## src/rtl/ex_muldiv_pkg.sv

```systemverilog
// ---------------------------------------------------------------------------
// ex_muldiv_pkg
// Shared opcode constants, divider FSM state codes and small helpers for the
// EX-stage multiply-accumulate / divide engine (ex_muldiv + div_unit).
// ---------------------------------------------------------------------------
package ex_muldiv_pkg;

    // EX-stage opcodes handled by this block
    localparam logic [7:0] EXE_NOP_OP   = 8'b0000_0000;
    localparam logic [7:0] EXE_MADD_OP  = 8'b1010_0110;
    localparam logic [7:0] EXE_MADDU_OP = 8'b1010_1000;
    localparam logic [7:0] EXE_MSUB_OP  = 8'b1010_1010;
    localparam logic [7:0] EXE_MSUBU_OP = 8'b1010_1011;
    localparam logic [7:0] EXE_DIV_OP   = 8'b0001_1010;
    localparam logic [7:0] EXE_DIVU_OP  = 8'b0001_1011;

    // Divider FSM state codes
    localparam logic [1:0] DIV_FREE   = 2'b00;
    localparam logic [1:0] DIV_BYZERO = 2'b01;
    localparam logic [1:0] DIV_ON     = 2'b10;
    localparam logic [1:0] DIV_END    = 2'b11;

    localparam logic RSTENABLE = 1'b1;

    // HI:LO pair
    typedef logic [63:0] dreg_t;

    typedef enum logic [1:0] {
        MD_NONE = 2'd0,
        MD_MADD = 2'd1,
        MD_DIV  = 2'd2
    } md_class_e;

    function automatic md_class_e md_classify(input logic [7:0] op);
        md_class_e c;
        case (op)
            EXE_MADD_OP, EXE_MADDU_OP,
            EXE_MSUB_OP, EXE_MSUBU_OP: c = MD_MADD;
            EXE_DIV_OP, EXE_DIVU_OP:   c = MD_DIV;
            default:                   c = MD_NONE;
        endcase
        return c;
    endfunction

    function automatic logic md_is_signed(input logic [7:0] op);
        return (op == EXE_MADD_OP) || (op == EXE_MSUB_OP) || (op == EXE_DIV_OP);
    endfunction

    function automatic logic md_is_sub(input logic [7:0] op);
        return (op == EXE_MSUB_OP) || (op == EXE_MSUBU_OP);
    endfunction

endpackage

```

## src/rtl/ex_muldiv_div.sv

```systemverilog
// ---------------------------------------------------------------------------
// div_unit
// Multi-cycle restoring divider: one quotient bit per clock, DIV_W steps.
// Ports:
//   clk, rst       clock, synchronous active-high reset
//   start_i        a divide op is present in EX (held until EX advances)
//   annul_i        flush: abandon any division in progress
//   signed_i       operands are two's complement
//   dividend_i     dividend (rs)
//   divisor_i      divisor (rt)
//   result_o       {remainder, quotient}
//   ready_o        result_o valid (END state)
// ---------------------------------------------------------------------------
module div_unit
    import ex_muldiv_pkg::*;
#(
    parameter int DIV_W = 32
) (
    input  logic                 clk,
    input  logic                 rst,
    input  logic                 start_i,
    input  logic                 annul_i,
    input  logic                 signed_i,
    input  logic [DIV_W-1:0]     dividend_i,
    input  logic [DIV_W-1:0]     divisor_i,
    output logic [2*DIV_W-1:0]   result_o,
    output logic                 ready_o
);

    localparam int ITER_W = $clog2(DIV_W);
    localparam logic [ITER_W-1:0] LAST_ITER = ITER_W'(DIV_W - 1);

    logic [1:0]        state_q, state_d;
    logic [ITER_W-1:0] iter_q, iter_d;
    logic [DIV_W-1:0]  rem_q, rem_d;
    // quo_q starts as the dividend and is shifted out MSB-first while the
    // quotient bits shift in from the bottom.
    logic [DIV_W-1:0]  quo_q, quo_d;
    logic [DIV_W-1:0]  divisor_q, divisor_d;
    logic              neg_quo_q, neg_quo_d;
    logic              neg_rem_q, neg_rem_d;

    logic [DIV_W:0]    rem_sh;
    logic [DIV_W:0]    trial;
    logic [DIV_W-1:0]  step_rem;
    logic [DIV_W-1:0]  step_quo;
    logic              dvd_neg;
    logic              dvs_neg;

    function automatic logic [DIV_W-1:0] cond_neg(input logic [DIV_W-1:0] x,
                                                  input logic             neg);
        return neg ? (~x + 1'b1) : x;
    endfunction

    // One restoring step. rem < divisor always holds, so the shifted
    // remainder fits in DIV_W+1 bits and the sign of the trial subtraction
    // is its top bit.
    always_comb begin
        rem_sh = {rem_q, quo_q[DIV_W-1]};
        trial  = rem_sh - {1'b0, divisor_q};
        if (trial[DIV_W]) begin
            step_rem = rem_sh[DIV_W-1:0];
            step_quo = {quo_q[DIV_W-2:0], 1'b0};
        end else begin
            step_rem = trial[DIV_W-1:0];
            step_quo = {quo_q[DIV_W-2:0], 1'b1};
        end
    end

    assign dvd_neg = signed_i & dividend_i[DIV_W-1];
    assign dvs_neg = signed_i & divisor_i[DIV_W-1];

    always_comb begin
        state_d   = state_q;
        iter_d    = iter_q;
        rem_d     = rem_q;
        quo_d     = quo_q;
        divisor_d = divisor_q;
        neg_quo_d = neg_quo_q;
        neg_rem_d = neg_rem_q;

        case (state_q)
            DIV_FREE: begin
                if (start_i && !annul_i) begin
                    if (divisor_i == '0) begin
                        state_d = DIV_BYZERO;
                    end else begin
                        state_d   = DIV_ON;
                        iter_d    = '0;
                        rem_d     = '0;
                        quo_d     = cond_neg(dividend_i, dvd_neg);
                        divisor_d = cond_neg(divisor_i, dvs_neg);
                        neg_quo_d = dvd_neg ^ dvs_neg;
                        neg_rem_d = dvd_neg;
                    end
                end
            end
            DIV_BYZERO: begin
                rem_d   = '0;
                quo_d   = '0;
                state_d = DIV_END;
            end
            DIV_ON: begin
                rem_d  = step_rem;
                quo_d  = step_quo;
                iter_d = iter_q + 1'b1;
                if (iter_q == LAST_ITER) begin
                    // Sign fix-up folded into the final step so END
                    // presents the finished result.
                    rem_d   = cond_neg(step_rem, neg_rem_q);
                    quo_d   = cond_neg(step_quo, neg_quo_q);
                    iter_d  = '0;
                    state_d = DIV_END;
                end
            end
            DIV_END: begin
                // Hold the result until EX moves on to a non-divide op.
                if (!start_i) begin
                    state_d = DIV_FREE;
                end
            end
            default: state_d = DIV_FREE;
        endcase

        if (annul_i) begin
            state_d = DIV_FREE;
        end
    end

    always_ff @(posedge clk) begin
        if (rst == RSTENABLE) begin
            state_q   <= DIV_FREE;
            iter_q    <= '0;
            rem_q     <= '0;
            quo_q     <= '0;
            divisor_q <= '0;
            neg_quo_q <= 1'b0;
            neg_rem_q <= 1'b0;
        end else begin
            state_q   <= state_d;
            iter_q    <= iter_d;
            rem_q     <= rem_d;
            quo_q     <= quo_d;
            divisor_q <= divisor_d;
            neg_quo_q <= neg_quo_d;
            neg_rem_q <= neg_rem_d;
        end
    end

    assign ready_o  = (state_q == DIV_END);
    assign result_o = {rem_q, quo_q};

endmodule

```

## src/rtl/ex_muldiv.sv

```systemverilog
// ---------------------------------------------------------------------------
// ex_muldiv
// EX-stage multi-cycle arithmetic: MADD/MADDU/MSUB/MSUBU (two-pass through
// ex_mem using hilo_temp/cnt) and DIV/DIVU (via div_unit).
// Ports:
//   clk, rst          clock, synchronous active-high reset
//   aluop_i           EX opcode
//   reg1_i, reg2_i    rs / rt operands
//   hi_i, lo_i        current (forwarded) HI/LO
//   hilo_i, cnt_i     partial product and pass count returned by ex_mem
//   annul_i           flush, aborts a division
//   hilo_temp_o       partial product to ex_mem
//   cnt_o             next pass count to ex_mem
//   stallreq_o        pipeline stall request
//   whilo_o           HI/LO write enable
//   hi_o, lo_o        HI/LO write data
// DIV_W is the divider width and matches the 32-bit operand width.
// ---------------------------------------------------------------------------
module ex_muldiv
    import ex_muldiv_pkg::*;
#(
    parameter int DIV_W = 32
) (
    input  logic        clk,
    input  logic        rst,
    input  logic [7:0]  aluop_i,
    input  logic [31:0] reg1_i,
    input  logic [31:0] reg2_i,
    input  logic [31:0] hi_i,
    input  logic [31:0] lo_i,
    input  logic [63:0] hilo_i,
    input  logic [1:0]  cnt_i,
    input  logic        annul_i,
    output logic [63:0] hilo_temp_o,
    output logic [1:0]  cnt_o,
    output logic        stallreq_o,
    output logic        whilo_o,
    output logic [31:0] hi_o,
    output logic [31:0] lo_o
);

    md_class_e op_class;
    logic      op_signed;
    logic      op_sub;
    dreg_t     prod;
    dreg_t     acc_sum;
    dreg_t     madd_res_q, madd_res_d;
    logic [63:0] div_res;
    logic        div_ready;

    assign op_class  = md_classify(aluop_i);
    assign op_signed = md_is_signed(aluop_i);
    assign op_sub    = md_is_sub(aluop_i);

    // Sign- or zero-extend to 64 bits; the low 64 bits of the 64x64 product
    // are then correct for both signed and unsigned operands.
    always_comb begin
        logic [63:0] a_ext;
        logic [63:0] b_ext;
        a_ext = {{32{op_signed & reg1_i[31]}}, reg1_i};
        b_ext = {{32{op_signed & reg2_i[31]}}, reg2_i};
        prod  = a_ext * b_ext;
        if (op_sub) begin
            prod = ~prod + 64'd1;
        end
    end

    assign acc_sum = hilo_i + {hi_i, lo_i};

    div_unit #(
        .DIV_W(DIV_W)
    ) u_div (
        .clk        (clk),
        .rst        (rst),
        .start_i    (op_class == MD_DIV),
        .annul_i    (annul_i),
        .signed_i   (op_signed),
        .dividend_i (reg1_i),
        .divisor_i  (reg2_i),
        .result_o   (div_res),
        .ready_o    (div_ready)
    );

    // The accumulated result is captured on the summing pass so that a
    // later-stage stall (cnt_i==2) replays it even if HI/LO forwarding moves.
    always_comb begin
        madd_res_d = madd_res_q;
        if (op_class == MD_MADD && cnt_i == 2'd1) begin
            madd_res_d = acc_sum;
        end
    end

    always_ff @(posedge clk) begin
        if (rst == RSTENABLE) begin
            madd_res_q <= '0;
        end else begin
            madd_res_q <= madd_res_d;
        end
    end

    always_comb begin
        hilo_temp_o = '0;
        cnt_o       = 2'd0;
        stallreq_o  = 1'b0;
        whilo_o     = 1'b0;
        hi_o        = '0;
        lo_o        = '0;

        if (rst != RSTENABLE) begin
            case (op_class)
                MD_MADD: begin
                    case (cnt_i)
                        2'd0: begin
                            hilo_temp_o = prod;
                            cnt_o       = 2'd1;
                            stallreq_o  = 1'b1;
                        end
                        2'd1: begin
                            hilo_temp_o   = hilo_i;
                            cnt_o         = 2'd2;
                            whilo_o       = 1'b1;
                            {hi_o, lo_o}  = acc_sum;
                        end
                        default: begin
                            hilo_temp_o   = hilo_i;
                            cnt_o         = 2'd2;
                            whilo_o       = 1'b1;
                            {hi_o, lo_o}  = madd_res_q;
                        end
                    endcase
                end
                MD_DIV: begin
                    stallreq_o = ~div_ready;
                    if (div_ready && !annul_i) begin
                        whilo_o = 1'b1;
                        hi_o    = div_res[63:32];
                        lo_o    = div_res[31:0];
                    end
                end
                default: ;
            endcase
        end
    end

endmodule

```

## config.mk

```make
export PLATFORM = ihp-sg13g2
export DESIGN_NAME = ex_muldiv
export DESIGN_NICKNAME = d
export VERILOG_FILES = /design/src/rtl/ex_muldiv_pkg.sv /design/src/rtl/ex_muldiv_div.sv /design/src/rtl/ex_muldiv.sv
export SDC_FILE = /design/constraint.sdc
export NUM_CORES = 2
export LEC_CHECK = 0
export BUFFER_PORTS_ARGS = -buffer_cell sg13g2_buf_2
export CAP_MARGIN = 20
export CORE_MARGIN = 35
export CORE_UTILIZATION = 29
export CTS_BUF_LIST = sg13g2_buf_4 sg13g2_buf_8 sg13g2_buf_16
export DETAILED_ROUTE_END_ITERATION = 8
export PLACE_DENSITY_LB_ADDON = 0.25
export SKIP_LAST_GASP = 1
export SLEW_MARGIN = 20
export SYNTH_ARGS = -nofsm -noshare
export SYNTH_HDL_FRONTEND = slang
export SYNTH_SLANG_ARGS = --single-unit
```

## constraint.sdc

```tcl
create_clock -name clk -period 9 [get_ports clk]
set_input_delay 0.45 -clock clk [delete_from_list [all_inputs] [get_ports clk]]
set_output_delay 0.45 -clock clk [all_outputs]
set_load 0.01 [all_outputs]
```

## Yosys cells after proc, flatten, opt, wreduce, memory -nomap -nowiden

Cells that the tools add are included.

| storage, ports and cells | value |
|---|---|
| input bits | 205 |
| output and inout bits | 132 |
| bits in writable memories | 0 |
| latch bits | 0 |
| bits in read-only memories | 0 |
| bits in registers | 169 |
| memories | 0 |
| word-level logic and storage cells | 109 |

| operators by class | value |
|---|---|
| $mul | 1 |
| $lt $le $gt $ge | 0 |
| shifts and indexed selects | 0 |
| $add $sub $neg | 8 |
| bitwise logic cells | 10 |
| divide/modulo/power cells | 0 |
| equal/unequal tests | 17 |
| reduce and logical (&&, ||, !) cells | 19 |
| multiplexer cells | 46 |

Operators by type and width:

| kind | number |
|---|---|
| 32-bit two-way mux | 15 |
| 64-bit two-way mux | 4 |
| 32-bit one-hot mux with 2 select lines | 4 |
| 32-bit one-hot mux with 3 select lines | 2 |
| 32-bit by 1-bit adder with 32-bit output, second input constant | 4 |
| 32-bit NOT | 4 |
| 64-bit by 1-bit adder with 64-bit output, second input constant | 1 |
| 64-bit adder | 1 |
| 33-bit by 33-bit multiplier with 64-bit output | 1 |
| 64-bit NOT | 1 |
| 33-bit by 32-bit subtractor with 33-bit output | 1 |
| 8-bit equality test, second input constant | 4 |
| 32-bit logical NOT | 1 |
| 8-bit by 5-bit equality test with 1-bit output, second input constant | 2 |
| 5-bit two-way mux | 3 |
| 2-bit two-way mux | 7 |
| 3-bit AND reduction | 4 |
| 5-bit one-hot mux with 2 select lines | 1 |
| 2-bit one-hot mux with 4 select lines | 1 |
| 2-bit by 1-bit equality test with 1-bit output, second input constant | 3 |
| 2-bit equality test, second input constant | 3 |
| 1-bit two-way mux | 6 |
| 5-bit by 1-bit adder with 5-bit output, second input constant | 1 |
| 5-bit equality test, second input constant | 1 |
| other kinds (15) | 26 |

## Depth between registers and ports, before layout

| depth | value |
|---|---|
| depth in word-level cells | 11 |
| depth in mapped cells | 56 |

## Cells and area by module

Synthesis repeated with hierarchy kept, for this count alone.

| unflattened totals | value |
|---|---|
| cell total of the unflattened synthesis | 13,605 |
| area total of the unflattened synthesis | 143,451.8 µm² |

By module, submodules not included:

| module | cells each | area an instance (µm²) | sequential area each (µm²) | times used |
|---|---|---|---|---|
| ex_muldiv | 12,094 | 124,638.4 | 3,135.3 | 1 |
| div_unit | 1,511 | 18,813.4 | 5,143.8 | 1 |

## Worst setup path after synthesis

No wires, ideal clock.

| path | value |
|---|---|
| path type | input to output |
| start | input reg2_i[5] |
| end | output hilo_temp_o[62] |
| path buffers | 14 |
| slack | 2.574 ns |
| data arrival time | 5.976 ns |
| data required time | 8.550 ns |
| cell stages on the path | 50 |
| path through | buf_8 > buf_16 > nand2_1 > xor2_1 > xor2_1 > xnor2_1 > xnor2_1 > xnor2_1 > buf_4 > mux2_1 > buf_2 > nand2_1 > xnor2_1 > xnor2_1 > xnor2_1 > buf_2 > a21o_1 > buf_2 > [14 not listed] > nand2b_2 > nor4_2 > nand4_1 > buf_4 > nor4_2 > nand3_1 > buf_4 > or4_1 > buf_4 > or4_1 > buf_4 > nor3_2 > nand3b_1 > buf_4 > nor3_2 > a21oi_1 > xor2_1 > o21ai_1 |

| between the ends | value |
|---|---|
| word-level cells in the longest chain between the ends | 7 |

RTL lines:

| element | RTL line | RTL |
|---|---|---|
| from (decl) | ex_muldiv.sv:28 | `input logic [31:0] reg2_i,` |
| 33-bit by 33-bit multiplier with 64-bit output (*) | ex_muldiv.sv:62 | `prod = a_ext * b_ext;` |
| 64-bit NOT | ex_muldiv.sv:64 | `prod = ~prod + 64'd1;` |
| 64-bit by 1-bit adder with 64-bit output | ex_muldiv.sv:64 |  |
| 64-bit two-way mux (*) | ex_muldiv.sv:63 | `if (op_sub) begin` |
| 64-bit two-way mux (*) | ex_muldiv.sv:112 | `case (cnt_i)` |
| 64-bit two-way mux (*) | ex_muldiv.sv:110 | `case (op_class)` |
| 64-bit two-way mux (*) | ex_muldiv.sv:109 | `if (rst != RSTENABLE) begin` |
| to (decl) | ex_muldiv.sv:34 | `output logic [63:0] hilo_temp_o,` |

Mark *: on every way between the ends. The rest lies on a longest branch, timed or not.

## Worst setup path in the final report

| path | value |
|---|---|
| start | input reg1_i[1] |
| end | output hilo_temp_o[63] |

| between the ends | value |
|---|---|
| word-level cells in the longest chain between the ends | 7 |

RTL lines:

| element | RTL line | RTL |
|---|---|---|
| from (decl) | ex_muldiv.sv:27 | `input logic [31:0] reg1_i,` |
| 33-bit by 33-bit multiplier with 64-bit output (*) | ex_muldiv.sv:62 |  |
| 64-bit NOT | ex_muldiv.sv:64 |  |
| 64-bit by 1-bit adder with 64-bit output | ex_muldiv.sv:64 |  |
| 64-bit two-way mux (*) | ex_muldiv.sv:63 |  |
| 64-bit two-way mux (*) | ex_muldiv.sv:112 |  |
| 64-bit two-way mux (*) | ex_muldiv.sv:110 |  |
| 64-bit two-way mux (*) | ex_muldiv.sv:109 |  |

Marks and branches as above.

==> flow_summary.ini <==
[outcome]
outcome = finished with violations
violations = max-fanout violations

[sta]
fmax_ghz = 0.119
clock_skew_ns = 0.0184
period_needed_ns = 8.39
setup_viol = 0
finalHoldViolations = 0
maxSlewViolCount = 0
rsz0062_at_grt = false
layout_setup_ws_ns = 0.610
period_share = 0.932
slew_headroom = 0.690
drv_fanout = 3
worstMarginPinSlew_ns = 0.777

[grt]
grt-ovfl-total = 0
grt_max_degree = 17
grtUsageTotal = 0.0823
grt_pass1_vias = 81300
grt_pass1_wl_um = 585000
antenna_found_initial = 9

[detailed_routing]
finalWirelength_um = 405000
drc = 0
viasPerCell = 6.42
dr.pass1.iters = 5
vias = 84900
postRouteAntennaNets = 0
wl_per_cell_um = 30.7
dr.first_iter.drc_count = 4707

[critical_path]
end_kind = output pin
crit_type = input pin to output pin
crit_fanout = 7
critPathRequiredTime_ns = 8.55
start_kind = input pin
worst_path_max_delay_cell = xor2_1
crit_top_cell = xnor2_1
slowest_delay_ns = 0.39
critPathArrivalTime_ns = 7.94

[floorplan]
ios = 337
die_x_um = 776
rows = 185
die_h_um = 776
dieArea_um2 = 602000
start_util = 0.293
nWellTaps = 0
core_area_um2 = 493000

[placement]
routabilityCongestion = 0.514
numPortBuffers = 336
placed_area_um2 = 137000
place_ws_ns = -0.00640
dp_hpwl_um = 354000

[finish]
stdcell_area_um2 = 140000
nets = 13400
final_cell_mix = nand2_1 (2,115), xnor2_1 (1,882), o21ai_1 (1,309)
nFillCells = 35200
finish.utilization = 0.283
drive_gt1_frac = 0.0391
final_common_cell = nand2_1
area_delta_synth_final_pct = -3.33

[synthesis]
ys_top_cells_by_area = xnor2_1 (19%), nand2_1 (11%), o21ai_1 (8.2%)
yosys_warnings = 1
synth_area_um2 = 144000
synthFlopType = dfrbpq_1
ys_types = 43
synthCells = 13500
avgSynthCellArea_um2 = 10.7
seq_area_frac_synth = 0.0573
yosys.area.top_type = xnor2_1
yosysTopAreaCellShare = 0.189
synth-seq-cells = 169

[clock_network]
h-tree-depth = 5
cts.sinks = 169
cts_root_buffer = buf_16
numCtsBuffers = 49
cts_tree = done
cts.clk_slew.worst_paths_ns = 0.02
ctsLongestPathBuffers = 3
worstSkewPairLatency_ns = 0.31

[run]
maxCapViolations = 0

[hold_path]
hold_path.class = flip-flop to flip-flop
synthesized netlist by cell type (156+ instances only):
master    number
a21o_1       316
a21oi_1      911
a221oi_1     171
a22oi_1      416
and2_1       333
buf_1       1182
buf_2        280
buf_4        204
buf_8        156
dfrbpq_1     169
inv_1        316
nand2_1     2115
nand2b_1     311
nand3_1      268
nand4_1      289
nor2_1       967
nor2b_1      198
nor3_1       225
o21ai_1     1309
or2_1        268
xnor2_1     1882
xor2_1       668
what timing repair did:
item	CTS	global route
setup buffers	2	32
hold endpoints to repair	0	0
cloned	0	0
hold buffers	0	0
pin swaps	1	12
resized for setup	0	5
setup endpoints to repair	2	8
cells by family (layout without fill, tap and decap cells):
logic type / after synthesis / after routing / synth area share
compound gates: 3141 / 3141 / 0.217
xor+xnor: 2550 / 2550 / 0.256
buf+inv: 2164 / 1690 / 0.142
flops: 169 / 169 / 0.0573
mux: 88 / 88 / 0.0112
other cells: 1 / 178 / 0.0000503
simple gates: 5407 / 5407 / 0.316
registers in the layout, summed over array words and instances, names as in the netlist:
name / flops
madd_res_q: 64
u_div.divisor_q: 32
u_div.iter_q: 5
u_div.neg_quo_q: 1
u_div.neg_rem_q: 1
u_div.quo_q: 32
u_div.rem_q: 32
u_div.state_q: 2
worst max-delay path, delay by kind of cell:
family | cells | cell delay (ns)
multiplexers | 1 | 0.19
XOR/XNOR | 8 | 2.18
buffers and inverters | 8 | 1.16
AO/OA/AOI/OAI | 9 | 1.34
AND/OR/NAND/NOR | 15 | 2.60
worst paths after layout:
check / end / start / cells past startpoint / slack, ns
min reg2reg: madd_res_q[32] / madd_res_q[32] / 2 / 0.30
min: madd_res_q[32] / madd_res_q[32] / 2 / 0.30
max: hilo_temp_o[63] / reg1_i[1] / 41 / 0.61
max reg2reg: u_div.rem_q[27] / u_div.divisor_q[0] / 37 / 2.37
layer usage:
layer / wire length (um) / up-vias / track usage
Metal1: - / 43600 / -
Metal2: 199000 / 39400 / 0.187
Metal3: 191000 / 1821 / 0.144
Metal4: 14200 / 57 / 0.00129
Metal5: 1190 / - / 0.000550
per-stage QoR:
stage / cells / hold WS, ns / TNS, ns
after global routing: 13200 / 0.308 / 0
final: 13200 / 0.296 / 0
after floorplan: 13700 / 0.278 / 0
after global placement: 13100 / 0.287 / 0
after CTS: 13200 / 0.294 / 0
after detailed placement: 13100 / 0.291 / -0.00640
final cells by class:
| class | count | area (um^2) | share of cell area |
|---|---|---|---|
| diodes | 9 | 49.0 | 0.000351 |
| multi-input cells | 11200 | 116000 | 0.828 |
| inverters | 320 | 1750 | 0.0126 |
| repair buffers | 1312 | 10400 | 0.0744 |
| tie cells | 169 | 1230 | 0.00878 |
| clock buffers | 49 | 2220 | 0.0159 |
| flip-flops and latches | 169 | 8280 | 0.0593 |
| clock inverters | 9 | 49.0 | 0.000351 |
Power is not shown: default switching activity piles up to over one toggle a cycle in this logic, so the estimate is an artifact.
